===== src/rtl/whack_light_sequencer.sv =====
// Whack-a-mole light sequencer: LFSR-picked single light per flick, gap/on timing, hit/miss/flick tallies.
// Optional WHACK_SPEEDUP_EN: on-time shrinks by 1/8 per successful hit (floored at 16 cycles).
module whack_light_sequencer #(
   parameter int N_LIGHTS = 9,
   parameter int CNT_W    = 28,
   parameter int FLICK_W  = 6,
   localparam int POS_W   = $clog2(N_LIGHTS)
) (
   input  logic                clk,
   input  logic                reset,
   input  logic                start,
   input  logic                load_seed,
   input  logic [15:0]         seed,
   input  logic [CNT_W-1:0]    time_on,
   input  logic [CNT_W-1:0]    time_between,
   input  logic [FLICK_W-1:0]  round_len,
   input  logic [N_LIGHTS-1:0] hits,
   output logic [N_LIGHTS-1:0] lights,
   output logic [POS_W-1:0]    light_pos,
   output logic                light_valid,
   output logic [FLICK_W-1:0]  flick_count,
   output logic [FLICK_W-1:0]  hit_count,
   output logic [FLICK_W-1:0]  miss_count,
   output logic                done
);

   localparam logic [2:0] IDLE      = 3'd0;
   localparam logic [2:0] WAIT_BTWN = 3'd1;
   localparam logic [2:0] PICK      = 3'd2;
   localparam logic [2:0] WAIT_ON   = 3'd3;
   localparam logic [2:0] END_CHECK = 3'd4;
   localparam logic [2:0] DONE      = 3'd5;

   logic [2:0]         state_q, state_d;
   logic [CNT_W-1:0]   cnt_q, cnt_d;
   logic [15:0]        lfsr_q, lfsr_d;
   logic [POS_W-1:0]   light_pos_q, light_pos_d;
   logic               light_valid_q, light_valid_d;
   logic [FLICK_W-1:0] flick_count_q, flick_count_d;
   logic [FLICK_W-1:0] hit_count_q, hit_count_d;
   logic [FLICK_W-1:0] miss_count_q, miss_count_d;
`ifdef WHACK_SPEEDUP_EN
   logic [CNT_W-1:0]   on_time_q, on_time_d;
   logic [CNT_W-1:0]   on_time_shrunk;
`endif

   logic [N_LIGHTS-1:0] pos_mask;
   logic [POS_W-1:0]    cand;
   logic [POS_W-1:0]    pick_pos;
   logic                hit_ok;
   logic                wrong_press;
   logic                timeout;
   logic                clr_counts;
   logic                flick_inc;
   logic                hit_inc;

   function automatic logic [FLICK_W-1:0] sat_add(input logic [FLICK_W-1:0] v, input logic [1:0] n);
      logic [FLICK_W:0] s;
      s = {1'b0, v} + (FLICK_W+1)'(n);
      return s[FLICK_W] ? '1 : s[FLICK_W-1:0];
   endfunction

   always_comb begin
      pos_mask = '0;
      pos_mask[light_pos_q] = 1'b1;
      cand = POS_W'(lfsr_q % N_LIGHTS);
      pick_pos = cand;
      if (cand == light_pos_q && flick_count_q != '0)
         pick_pos = (cand == POS_W'(N_LIGHTS-1)) ? '0 : cand + 1'b1;
   end

   always_comb begin
      lfsr_d = load_seed ? ((seed == '0) ? 16'h0001 : seed)
                         : {lfsr_q[14:0], lfsr_q[15] ^ lfsr_q[13] ^ lfsr_q[12] ^ lfsr_q[10]};

      state_d       = state_q;
      cnt_d         = cnt_q;
      light_pos_d   = light_pos_q;
      light_valid_d = light_valid_q;
      clr_counts    = 1'b0;
      flick_inc     = 1'b0;
      hit_inc       = 1'b0;
      timeout       = 1'b0;
      hit_ok        = (state_q == WAIT_ON) && hits[light_pos_q];
      // Only the lit position is exempt, and only while it is actually lit.
      wrong_press   = (state_q == WAIT_BTWN || state_q == PICK || state_q == WAIT_ON || state_q == END_CHECK)
                      && |(hits & ~((state_q == WAIT_ON) ? pos_mask : '0));
`ifdef WHACK_SPEEDUP_EN
      on_time_d      = on_time_q;
      on_time_shrunk = on_time_q - (on_time_q >> 3);
`endif

      case (state_q)
         IDLE: begin
            if (start) begin
               state_d    = WAIT_BTWN;
               cnt_d      = time_between;
               clr_counts = 1'b1;
`ifdef WHACK_SPEEDUP_EN
               on_time_d  = time_on;
`endif
            end
         end
         WAIT_BTWN: begin
            if (start) begin
               if (cnt_q == '0) state_d = PICK;
               else             cnt_d   = cnt_q - 1'b1;
            end
         end
         PICK: begin
            light_pos_d   = pick_pos;
            light_valid_d = 1'b1;
            flick_inc     = 1'b1;
`ifdef WHACK_SPEEDUP_EN
            cnt_d         = on_time_q;
`else
            cnt_d         = time_on;
`endif
            state_d       = WAIT_ON;
         end
         WAIT_ON: begin
            // A hit wins over a same-cycle timeout.
            if (hit_ok) begin
               hit_inc       = 1'b1;
               light_valid_d = 1'b0;
               state_d       = END_CHECK;
`ifdef WHACK_SPEEDUP_EN
               if (on_time_shrunk < CNT_W'(16))
                  on_time_d = (on_time_q < CNT_W'(16)) ? on_time_q : CNT_W'(16);
               else
                  on_time_d = on_time_shrunk;
`endif
            end else if (start) begin
               if (cnt_q == '0) begin
                  timeout       = 1'b1;
                  light_valid_d = 1'b0;
                  state_d       = END_CHECK;
               end else begin
                  cnt_d = cnt_q - 1'b1;
               end
            end
         end
         END_CHECK: begin
            if (round_len != '0 && flick_count_q >= round_len) begin
               state_d = DONE;
            end else begin
               cnt_d   = time_between;
               state_d = WAIT_BTWN;
            end
         end
         DONE: begin
            if (!start) state_d = IDLE;
         end
         default: state_d = IDLE;
      endcase

      if (clr_counts) begin
         flick_count_d = '0;
         hit_count_d   = '0;
         miss_count_d  = '0;
      end else begin
         flick_count_d = sat_add(flick_count_q, {1'b0, flick_inc});
         hit_count_d   = sat_add(hit_count_q, {1'b0, hit_inc});
         miss_count_d  = sat_add(miss_count_q, {1'b0, wrong_press} + {1'b0, timeout});
      end
   end

   always_ff @(posedge clk) begin
      if (reset) begin
         state_q       <= IDLE;
         cnt_q         <= '0;
         lfsr_q        <= 16'hACE1;
         light_pos_q   <= '0;
         light_valid_q <= 1'b0;
         flick_count_q <= '0;
         hit_count_q   <= '0;
         miss_count_q  <= '0;
`ifdef WHACK_SPEEDUP_EN
         on_time_q     <= '0;
`endif
      end else begin
         state_q       <= state_d;
         cnt_q         <= cnt_d;
         lfsr_q        <= lfsr_d;
         light_pos_q   <= light_pos_d;
         light_valid_q <= light_valid_d;
         flick_count_q <= flick_count_d;
         hit_count_q   <= hit_count_d;
         miss_count_q  <= miss_count_d;
`ifdef WHACK_SPEEDUP_EN
         on_time_q     <= on_time_d;
`endif
      end
   end

   assign lights      = light_valid_q ? pos_mask : '0;
   assign light_pos   = light_pos_q;
   assign light_valid = light_valid_q;
   assign flick_count = flick_count_q;
   assign hit_count   = hit_count_q;
   assign miss_count  = miss_count_q;
   assign done        = (state_q == DONE);

endmodule


===== config.mk =====
export PLATFORM = ihp-sg13g2
export DESIGN_NAME = whack_light_sequencer
export DESIGN_NICKNAME = d
export VERILOG_FILES = /design/src/rtl/whack_light_sequencer.sv
export SDC_FILE = /design/constraint.sdc
export NUM_CORES = 1
export LEC_CHECK = 0
export ABC_AREA = 1
export BUFFER_PORTS_ARGS = -buffer_cell sg13g2_buf_2
export CORE_UTILIZATION = 30
export DETAILED_ROUTE_END_ITERATION = 16
export PLACE_DENSITY = 0.6
export REMOVE_ABC_BUFFERS = 1
export SKIP_LAST_GASP = 1
export SYNTH_ARGS = -nofsm -noshare
export SYNTH_HDL_FRONTEND = slang
export SYNTH_SLANG_ARGS = --single-unit

===== constraint.sdc =====
create_clock -name clk -period 9 [get_ports clk]
set_clock_uncertainty 0.2 [all_clocks]
set_input_delay 0.45 -clock clk [delete_from_list [all_inputs] [get_ports clk]]
set_output_delay 0.45 -clock clk [all_outputs]
set_load 0.02 [all_outputs]

# Word level (Yosys, flattened, before mapping)
# Cells that the tools add are included.
dict set report op_classes {
  eq_ne 15
  addsub 6
  n_mux 41
  n_bitwise 5
  n_reduce_logical 20
  div 1
  multipliers 0
  shift 0
  order_cmp 3
}
# cell n
set ops {}
lappend ops {{two-way mux 28 bit} 5}
lappend ops {{one-hot mux 28 bit (5 select lines)} 1}
lappend ops {{modulo 16 x 4 -> 32 bit (second input constant)} 1}
lappend ops {{two-way mux 16 bit} 2}
lappend ops {{zero test 28 bit} 1}
lappend ops {{subtractor 28 x 1 -> 28 bit (second input constant)} 1}
lappend ops {{two-way mux 3 bit} 8}
lappend ops {{two-way mux 6 bit} 3}
lappend ops {{two-way mux 9 bit} 2}
lappend ops {{one-hot mux 3 bit (6 select lines)} 1}
lappend ops {{zero test 16 bit} 1}
lappend ops {{adder 6 x 1 -> 7 bit} 2}
lappend ops {{two-way mux 1 bit} 14}
lappend ops {{nonzero test 6 bit} 2}
lappend ops {{inequality test 2 bit (second input constant)} 5}
lappend ops {{bitwise AND 9 bit} 1}
lappend ops {{NOT 9 bit} 1}
lappend ops {{OR reduction 9 bit} 1}
lappend ops {{two-way mux 4 bit} 2}
lappend ops {{adder 6 x 2 -> 7 bit} 1}
lappend ops {{== test 3 x 2 -> 1 bit (second input constant)} 2}
lappend ops {{== test 3 bit (second input constant)} 2}
lappend ops {{>= comparator 6 bit} 1}
lappend ops {{AND reduction 6 bit} 1}
lappend ops {{other kinds (22)} 30}
dict set report word_totals {
  romBits 0
  reg_bits 70
  mem_count 0
  input_bits 91
  ram_bits 0
  latch_bits 0
  word_cells 99
}

# Depth between registers and ports, before layout
# Gate-level depths: netlist (run 1).
dict set report depth {
  ltp_word 12
  depth_mapped 73
}

# Least setup slack after synthesis (run 1)
# OpenSTA, ideal clock, no wires.
dict set report synth_timing {
  path_type {reg-to-reg}
  from {register lfsr_q[13]}
  to {register light_pos_q[2] (netlist: light_pos[2])}
  n_path_buf 0
  required_time_ns 8.674
  path_stages_with_launch 65
  slack_ns 3.996
  synth_period_minus_slack_ns 5.004
  arrival_ns 4.678
  setup_ns 0.126
  path_cell_list {dfrbpq_1 -> nor2_2 -> nand2_2 -> nand2_2 -> nand2_2 -> nand2_2 -> nand3_1 -> nand2_2 -> nand2_2 -> nand2_2 -> nand4_1 -> nand2_2 -> nand2_2 -> nand2_2 -> nand3_1 -> inv_1 -> nand3_1 -> and2_2 -> [29 not listed] -> xnor2_1 -> nand2_1 -> nand2_2 -> nand2_2 -> nand2_2 -> nand4_1 -> nand2_2 -> nand3_1 -> nand2_1 -> nand2_1 -> nor2_2 -> nand2_2 -> nor2_2 -> nand4_1 -> nand2_1 -> nand2_2 -> nand2_1 -> a21oi_1}
}
dict set report synth_between {
  elab_chain_cells 4
}
# item line_no
set synth_rtl {}
lappend synth_rtl {{from (decl)} 36} ;# logic [15:0] lfsr_q, lfsr_d;
lappend synth_rtl {{from (signal assigned)} 184} ;# lfsr_q <= lfsr_d;
lappend synth_rtl {{modulo 16 x 4 -> 32 bit *} 66} ;# cand = POS_W'(lfsr_q % N_LIGHTS);
lappend synth_rtl {{adder 4 x 1 -> 4 bit, or another cell as far along} 69} ;# pick_pos = (cand == POS_W'(N_LIGHTS-1)) ? '0 : cand + 1'b1;
lappend synth_rtl {{two-way mux 4 bit or logical AND 1 bit (tied branches)} {69, 68}}
lappend synth_rtl {{two-way mux 4 bit *} 68} ;# if (cand == light_pos_q && flick_count_q != '0)
lappend synth_rtl {{to (signal assigned)} 185} ;# light_pos_q <= light_pos_d;
lappend synth_rtl {{to (decl)} 37} ;# logic [POS_W-1:0] light_pos_q, light_pos_d;
# Mark *: on every way between the ends. The rest lies on a longest branch, timed or not.
# A chain may end at the register's enable or synchronous reset.

# Worst setup path after layout (run 1)
dict set report layout_timing {
  from {register lfsr_q[12]}
  to {register light_pos_q[2] (netlist: light_pos[2])}
}
# The elaborated chain is that of the path after synthesis.

==> results of run 1 <==
-- worst min-delay path: stages (launching register included) --
cell	delay, ns
dfrbpq_1	0.18
inv_1	0.05
a21oi_1	0.05
-- cell families after synthesis --
kind of cell,after synthesis
compound gates,220
buf+inv,131
flops,70
simple gates,335
other cells,1
xor+xnor,23
-- layer usage --
layer	wire length (µm)	up-vias
Metal1	-	3046
Metal3	9950	59
Metal5	0	-
Metal2	12000	2331
Metal4	229	0
-- metrics by stage --
stage	setup slack [ns]	power, mW
floorplan	3.98	1.22
global placement	3.56	1.40
detailed placement	3.37	1.41
CTS	3.33	1.80
global route	2.50	1.94
finish	3.30	1.79
-- layout make-up --
class | instances | share of cell area, %
flip-flops and latches | 70 | 28.5
clock buffers | 17 | 6.24
repair buffers | 157 | 11.3
inverters | 101 | 4.64
tie cells | 70 | 4.23
clock inverters | 10 | 0.453
multi-input cells | 578 | 44.6
-- placed cells by master (no fill, tap or decap), types with 5 or more instances in the layout --
master / count
buf_2: 123
nand2_1: 115
inv_1: 109
a21oi_1: 108
o21ai_1: 72
dfrbpq_1: 70
tiehi: 70
nor2_1: 68
nand3_1: 50
nand2_2: 38
buf_1: 34
a221oi_1: 26
xnor2_1: 20
buf_16: 16
nand2b_1: 14
nor3_1: 12
a22oi_1: 11
nand4_1: 8
nor2b_1: 6
nor4_1: 6
nor2_2: 5
-- report_power, final --
group | internal, mW | switching (mW)
clock network | 0.269 | 0.116
registers | 0.510 | 0.0372
logic | 0.325 | 0.534
-- worst max-delay path by stage --
stage                from            to  slack [ns]  depth (start not counted)
5_1_grt        lfsr_q[12]  light_pos[2]        2.50                         66
2_1_floorplan  lfsr_q[13]  light_pos[2]        3.98                         64
3_3_place_gp   lfsr_q[12]  light_pos[2]        3.56                         65
6_report       lfsr_q[12]  light_pos[2]        3.30                         66
4_1_cts        lfsr_q[12]  light_pos[2]        3.33                         65
3_5_place_dp   lfsr_q[13]  light_pos[2]        3.37                         66
-- flip-flops by register name, indices dropped and copies added, names as in the netlist --
register and cells:
light_pos 4, lfsr_q 16, light_valid 1, cnt_q 28, flick_count 6, state_q 3, miss_count 6, hit_count 6
==> metrics.txt, run 1 <==
Post-DP HPWL 18,200 µm; Iter 0 DRT Violations 267; area of the multi-input gates 5350 µm²; initial antenna violation count 0; std cell rows 46; XOR/XNOR Fraction of Synth Area under 10%; top-count cell post-synth nand2_1; normalized max-slew margin 87.2%; Die H about 210 µm; Startpoint Class flop; clk sinks 70; CTS tree built; pwr dens around 150 nW/µm²; final worst-path cycle share 63.4%; via count 5,436; Core Util, Final between 30% and 40%; hold_sp miss_count[5]; Hold Path Depth 2; largest family of logic cells by synthesized area simple AND/OR/NAND/NOR gates; ANT cells 0; vias in the first global route ~5,700; Slew Limit Fails 0; unrepaired setup endpoints after global routing no; Metal2 Track Usage GR 15.9%; Cells after Synth 780; share of cells above drive strength 1 a little under a fifth; Syn Area/Cell 12.3 µm²; Finished Layout Cells 1,003; most used cell, CP nand2_2; Chip Width 214 µm; core area 31,000 µm²; PostCTS Resize Cnt 0; Seq/Total Area, Yosys 35.8%; Critical Path Max Stage Delay 0.24 ns; TAP cells 0; largest net degree at the start of global routing 17; Commonest cells post-synth nand2_1, a21oi_1, inv_1; Final Hold Viols 0; GR peak layer Metal2; area delta synth->final 25.5%; Clock Tree Buf Depth 2; Root Driver buf_8; CTS hold repair buffers 0; Finish-stage setup viols 0; GP Congestion roughly 0.55; simple-gate share of the synthesized area 29.8%; mapped cell area ~9600 µm²; CP max-delay cell xnor2_1; Overflow after GRT 0; WHS Endpoint miss_count[4]; status finished, violations left; Starting Density about 31%; mux cell area share after synthesis 0%; crit path max fanout 6; Worst-path clk slew 0.03 ns; max-cap check violation count 0; #FFs+latches synth 70; synth top area cells dfrbpq_1, a21oi_1, nand2_1; finished layout cell area 12,000 µm²; WP data required 8.98 ns; Crit path max-delay family simple AND/OR/NAND/NOR gates; die area 45,600 µm²; Pleak 1220 nW; reg2reg path depth between 60 and 70; vias per cell 5.42; Peak VDD IR 2.55 mV; Post-Place Cells 976; Total GRT Usage 6.65%; yosys warns 1; WS Path Type reg -> reg; routed len/inst between 20 and 25 µm; TNS Setup 0 ns; CP arrival 5.68 ns; CTS buffer count 17; Final ANT Viol Nets 0; setup slack, reg-to-reg 3.30 ns; worst r2r src lfsr_q[12]; worst path bufs/invs 2; worst slew pin tran 0.321 ns; Layout Nets 1,086; Crit. End Element flop; first-pass GRT wire length 35,000 µm; Compound-Gate Fraction of Synth Area 22.7%; DRC 0; top-area cell type share of the netlist area 35.8%; Tmin final 5.70 ns; synth unique cells 31; reg-to-reg endpoint light_pos[2]; number of H-tree levels 4; max-fanout violation count 1; drt total wl 22,200 µm; Reg area 3430 µm²; Detailed Routing Iterations Pass 1 4; Metal3 Usage GRT 11.1%; Hold WC Path Type reg -> reg; placed cell area roughly 11,000 µm²; Metal4 demand-to-capacity share in global routing 0%; Top FF cell, synth dfrbpq_1; failing checks fanout limit; Hold WS 0.114 ns; Achievable Freq between 150 and 200 MHz; Clock Latency Late Sink about 0.3 ns; input/output buffers 123; fillers ~2,100; I/O Pins 124; Post-CTS Setup Bufs 0; area leader, netlist dfrbpq_1
(Power assumes the default switching activity.)
==> run 2, diff against run 1 <==
clock period = 5.9 ns   (was 9 ns; I/O delays follow)
==> run 2 against run 1 <==
- the flow still finishes with violations (fanout limit)
- count of clock-buffer cells in the layout did not move
- first-iteration DRC count down 3.7%
- worst hold slack worse by 0.086 ns
- wire length rose by 3.0%
- design area is 5.0% higher
- setup slack worse by 2.9 ns
- largest cell class unchanged
- die area stayed put
- global-route usage hardly changed
- maximum frequency up 3.5%
- sequential power rose by 52%
- combinational power is 72% higher
==> metrics.txt, run 2 (synthesis gave the netlist of run 1 again) <==
Critical Path Max Stage Delay 0.20 ns; reg-to-reg endpoint light_pos[2]; Final ANT Viol Nets 0; Startpoint Class flop; core area 31,000 µm²; WHS Endpoint lfsr_q[15]; Final Hold Viols 0; Total GRT Usage 6.64%; Clock Latency Late Sink 0.30 ns; Reg area 3430 µm²; placed cell area around 11,000 µm²; Finish-stage setup viols 0; Post-DP HPWL between 15,000 and 20,000 µm; max-fanout violation count 1; pwr dens 230 nW/µm²; CTS buffer count 17; Routed Metal2 length 12,500 µm; Chip Width 214 µm; hold_sp seed[15]; max-cap check violation count 0; most frequent cells in the layout buf_2, inv_1, a21oi_1; Net Sw Frac around two fifths; TAP cells 0; Worst-path clk slew approximately 0.03 ns; Reg power frac about 29%; Root Driver buf_8; Overflow after GRT 0; ANT cells 0; internal power around 1.8 mW; share of cells above drive strength 1 between 10% and 20%; worst slew pin tran 0.315 ns; final worst-path cycle share 93.4%; failing checks fanout limit; commonest non-fill, non-tap cell in the layout buf_2; WP data required 5.87 ns; die area about 46,000 µm²; unrepaired setup endpoints after global routing yes; normalized max-slew margin 87.4%; Pleak 1190 nW; clock power share between 20% and 30%; Achievable Freq 181 MHz; Peak VDD IR 6.25 mV; Slew Limit Fails 0; crit path max fanout 4; via count 5,722; input/output buffers between 100 and 150; number of H-tree levels 4; area of the multi-input gates 5410 µm²; Tmin final 5.51 ns; status finished, violations left; Starting Density between 30% and 40%; Largest register FFs 28; Detailed Routing Iterations Pass 1 4; routed len/inst 21.6 µm; Clock Tree Buf Depth 2; Final Power around 2.9 mW; std cell rows 46; fillers ~2,100; I/O Pins 124; largest registers cnt_q x28, lfsr_q x16; Iter 0 DRT Violations 257; largest register by flop count cnt_q; routed wl Metal4 350 µm; NetSw 1.11 mW; largest net degree at the start of global routing 17; drt total wl 22,900 µm; GP Congestion 0.551; Hold WC Path Type in -> reg; worst r2r src lfsr_q[12]; Metal3 wire len 10,100 µm; CP arrival 5.49 ns; Crit. End Element flop; first-pass GRT wire length 35,200 µm; Hold Path Depth 3; vias in the first global route around 5,800; Layout Nets 1,141; vias per cell 5.41; combinational share of power 50.9%; Die H between 200 and 250 µm; setup slack, reg-to-reg 0.39 ns; reg2reg path depth 66; DRC 0; most used cell, CP nand2_2; clk sinks 70; CP max-delay cell dfrbpq_2; WS Path Type reg -> reg; initial antenna violation count 0; finished layout cell area roughly 13,000 µm²; area delta synth->final 31.8%; CTS tree built
==> run 2: changes by cell type in the layout (fill, tap and decap cells not counted) <==
cell and delta:
buf_2 +2, buf_1 +38, nand2_1 -11, nor2_1 -1, dfrbpq_2 +2, dlygate4sd3_1 +15, a21oi_2 +2, nor2_2 +1
a21oi_1 -2, dfrbpq_1 -2, nor2b_2 +1, nand2_2 +11, nor2b_1 -1
==> run 2: critical path, delay by kind of cell (launching register included) <==
| kind | cells | cell delay, ns |
|---|---|---|
| AOI/OAI and AO/OA | 3 | 0.22 |
| and+or+nand+nor | 55 | 4.15 |
| xor gates and xnor gates | 1 | 0.15 |
| DFF | 1 | 0.20 |
| buffers and inverters | 7 | 0.44 |
==> run 2: layout make-up <==
| type | count | share of cell area [%] |
|---|---|---|
| multi-input cells | 578 | 42.9 |
| flip-flops and latches | 70 | 27.2 |
| repair buffers | 212 | 15.1 |
| clock buffers | 17 | 5.94 |
| inverters | 101 | 4.42 |
| tie cells | 70 | 4.03 |
| clock inverters | 10 | 0.432 |
==> run 2: per-layer routing <==
metal,up-vias,track usage (%),share of wire (%)
Metal4,2,0,1.5
Metal2,2487,16.2,54
Metal5,-,0,0.0087
Metal1,3161,-,-
Metal3,72,10.9,44
==> run 2: worst max-delay path by stage <==
stage / to / startpoint / cells after the start / slack [ns]
2_1_floorplan: light_pos[2] / lfsr_q[13] / 64 / 0.88
3_3_place_gp: light_pos[2] / lfsr_q[12] / 62 / 0.44
3_5_place_dp: light_pos[2] / lfsr_q[12] / 64 / 0.22
6_report: light_pos[2] / lfsr_q[12] / 66 / 0.39
4_1_cts: light_pos[2] / lfsr_q[12] / 64 / 0.20
5_1_grt: light_pos[2] / lfsr_q[12] / 65 / -0.13
==> run 2: repair_timing <==
action	CTS	global route
resized for setup	0	19
hold buffers	15	0
setup buffers	0	41
endpoints found under the setup margin	0	4
hold endpoints to repair	12	0
==> run 2: through the flow <==
| stage | hold WS [ns] | setup TNS, ns | instances | utilization (%) | worst slack, ns |
|---|---|---|---|---|---|
| after CTS | 0.000895 | 0 | 1017 | 39.6 | 0.195 |
| after floorplan | 0.0841 | 0 | 819 | - | 0.880 |
| final | 0.0285 | 0 | 1058 | 40.7 | 0.388 |
| after detailed placement | 0.107 | 0 | 975 | 36.2 | 0.216 |
| after global placement | 0.105 | 0 | 975 | 36.2 | 0.442 |
| after global routing | 0.0116 | -0.399 | 1058 | 40.7 | -0.129 |
==> run 2: power groups by stage <==
stage | clock [mW] | sequential, mW | combinational (mW)
4_1_cts | 0.599 | 0.836 | 1.32
3_3_place_gp | 0 | 0.839 | 1.30
2_1_floorplan | 0 | 0.833 | 1.02
5_1_grt | 0.617 | 0.845 | 1.66
6_report | 0.587 | 0.835 | 1.48
3_5_place_dp | 0 | 0.841 | 1.31
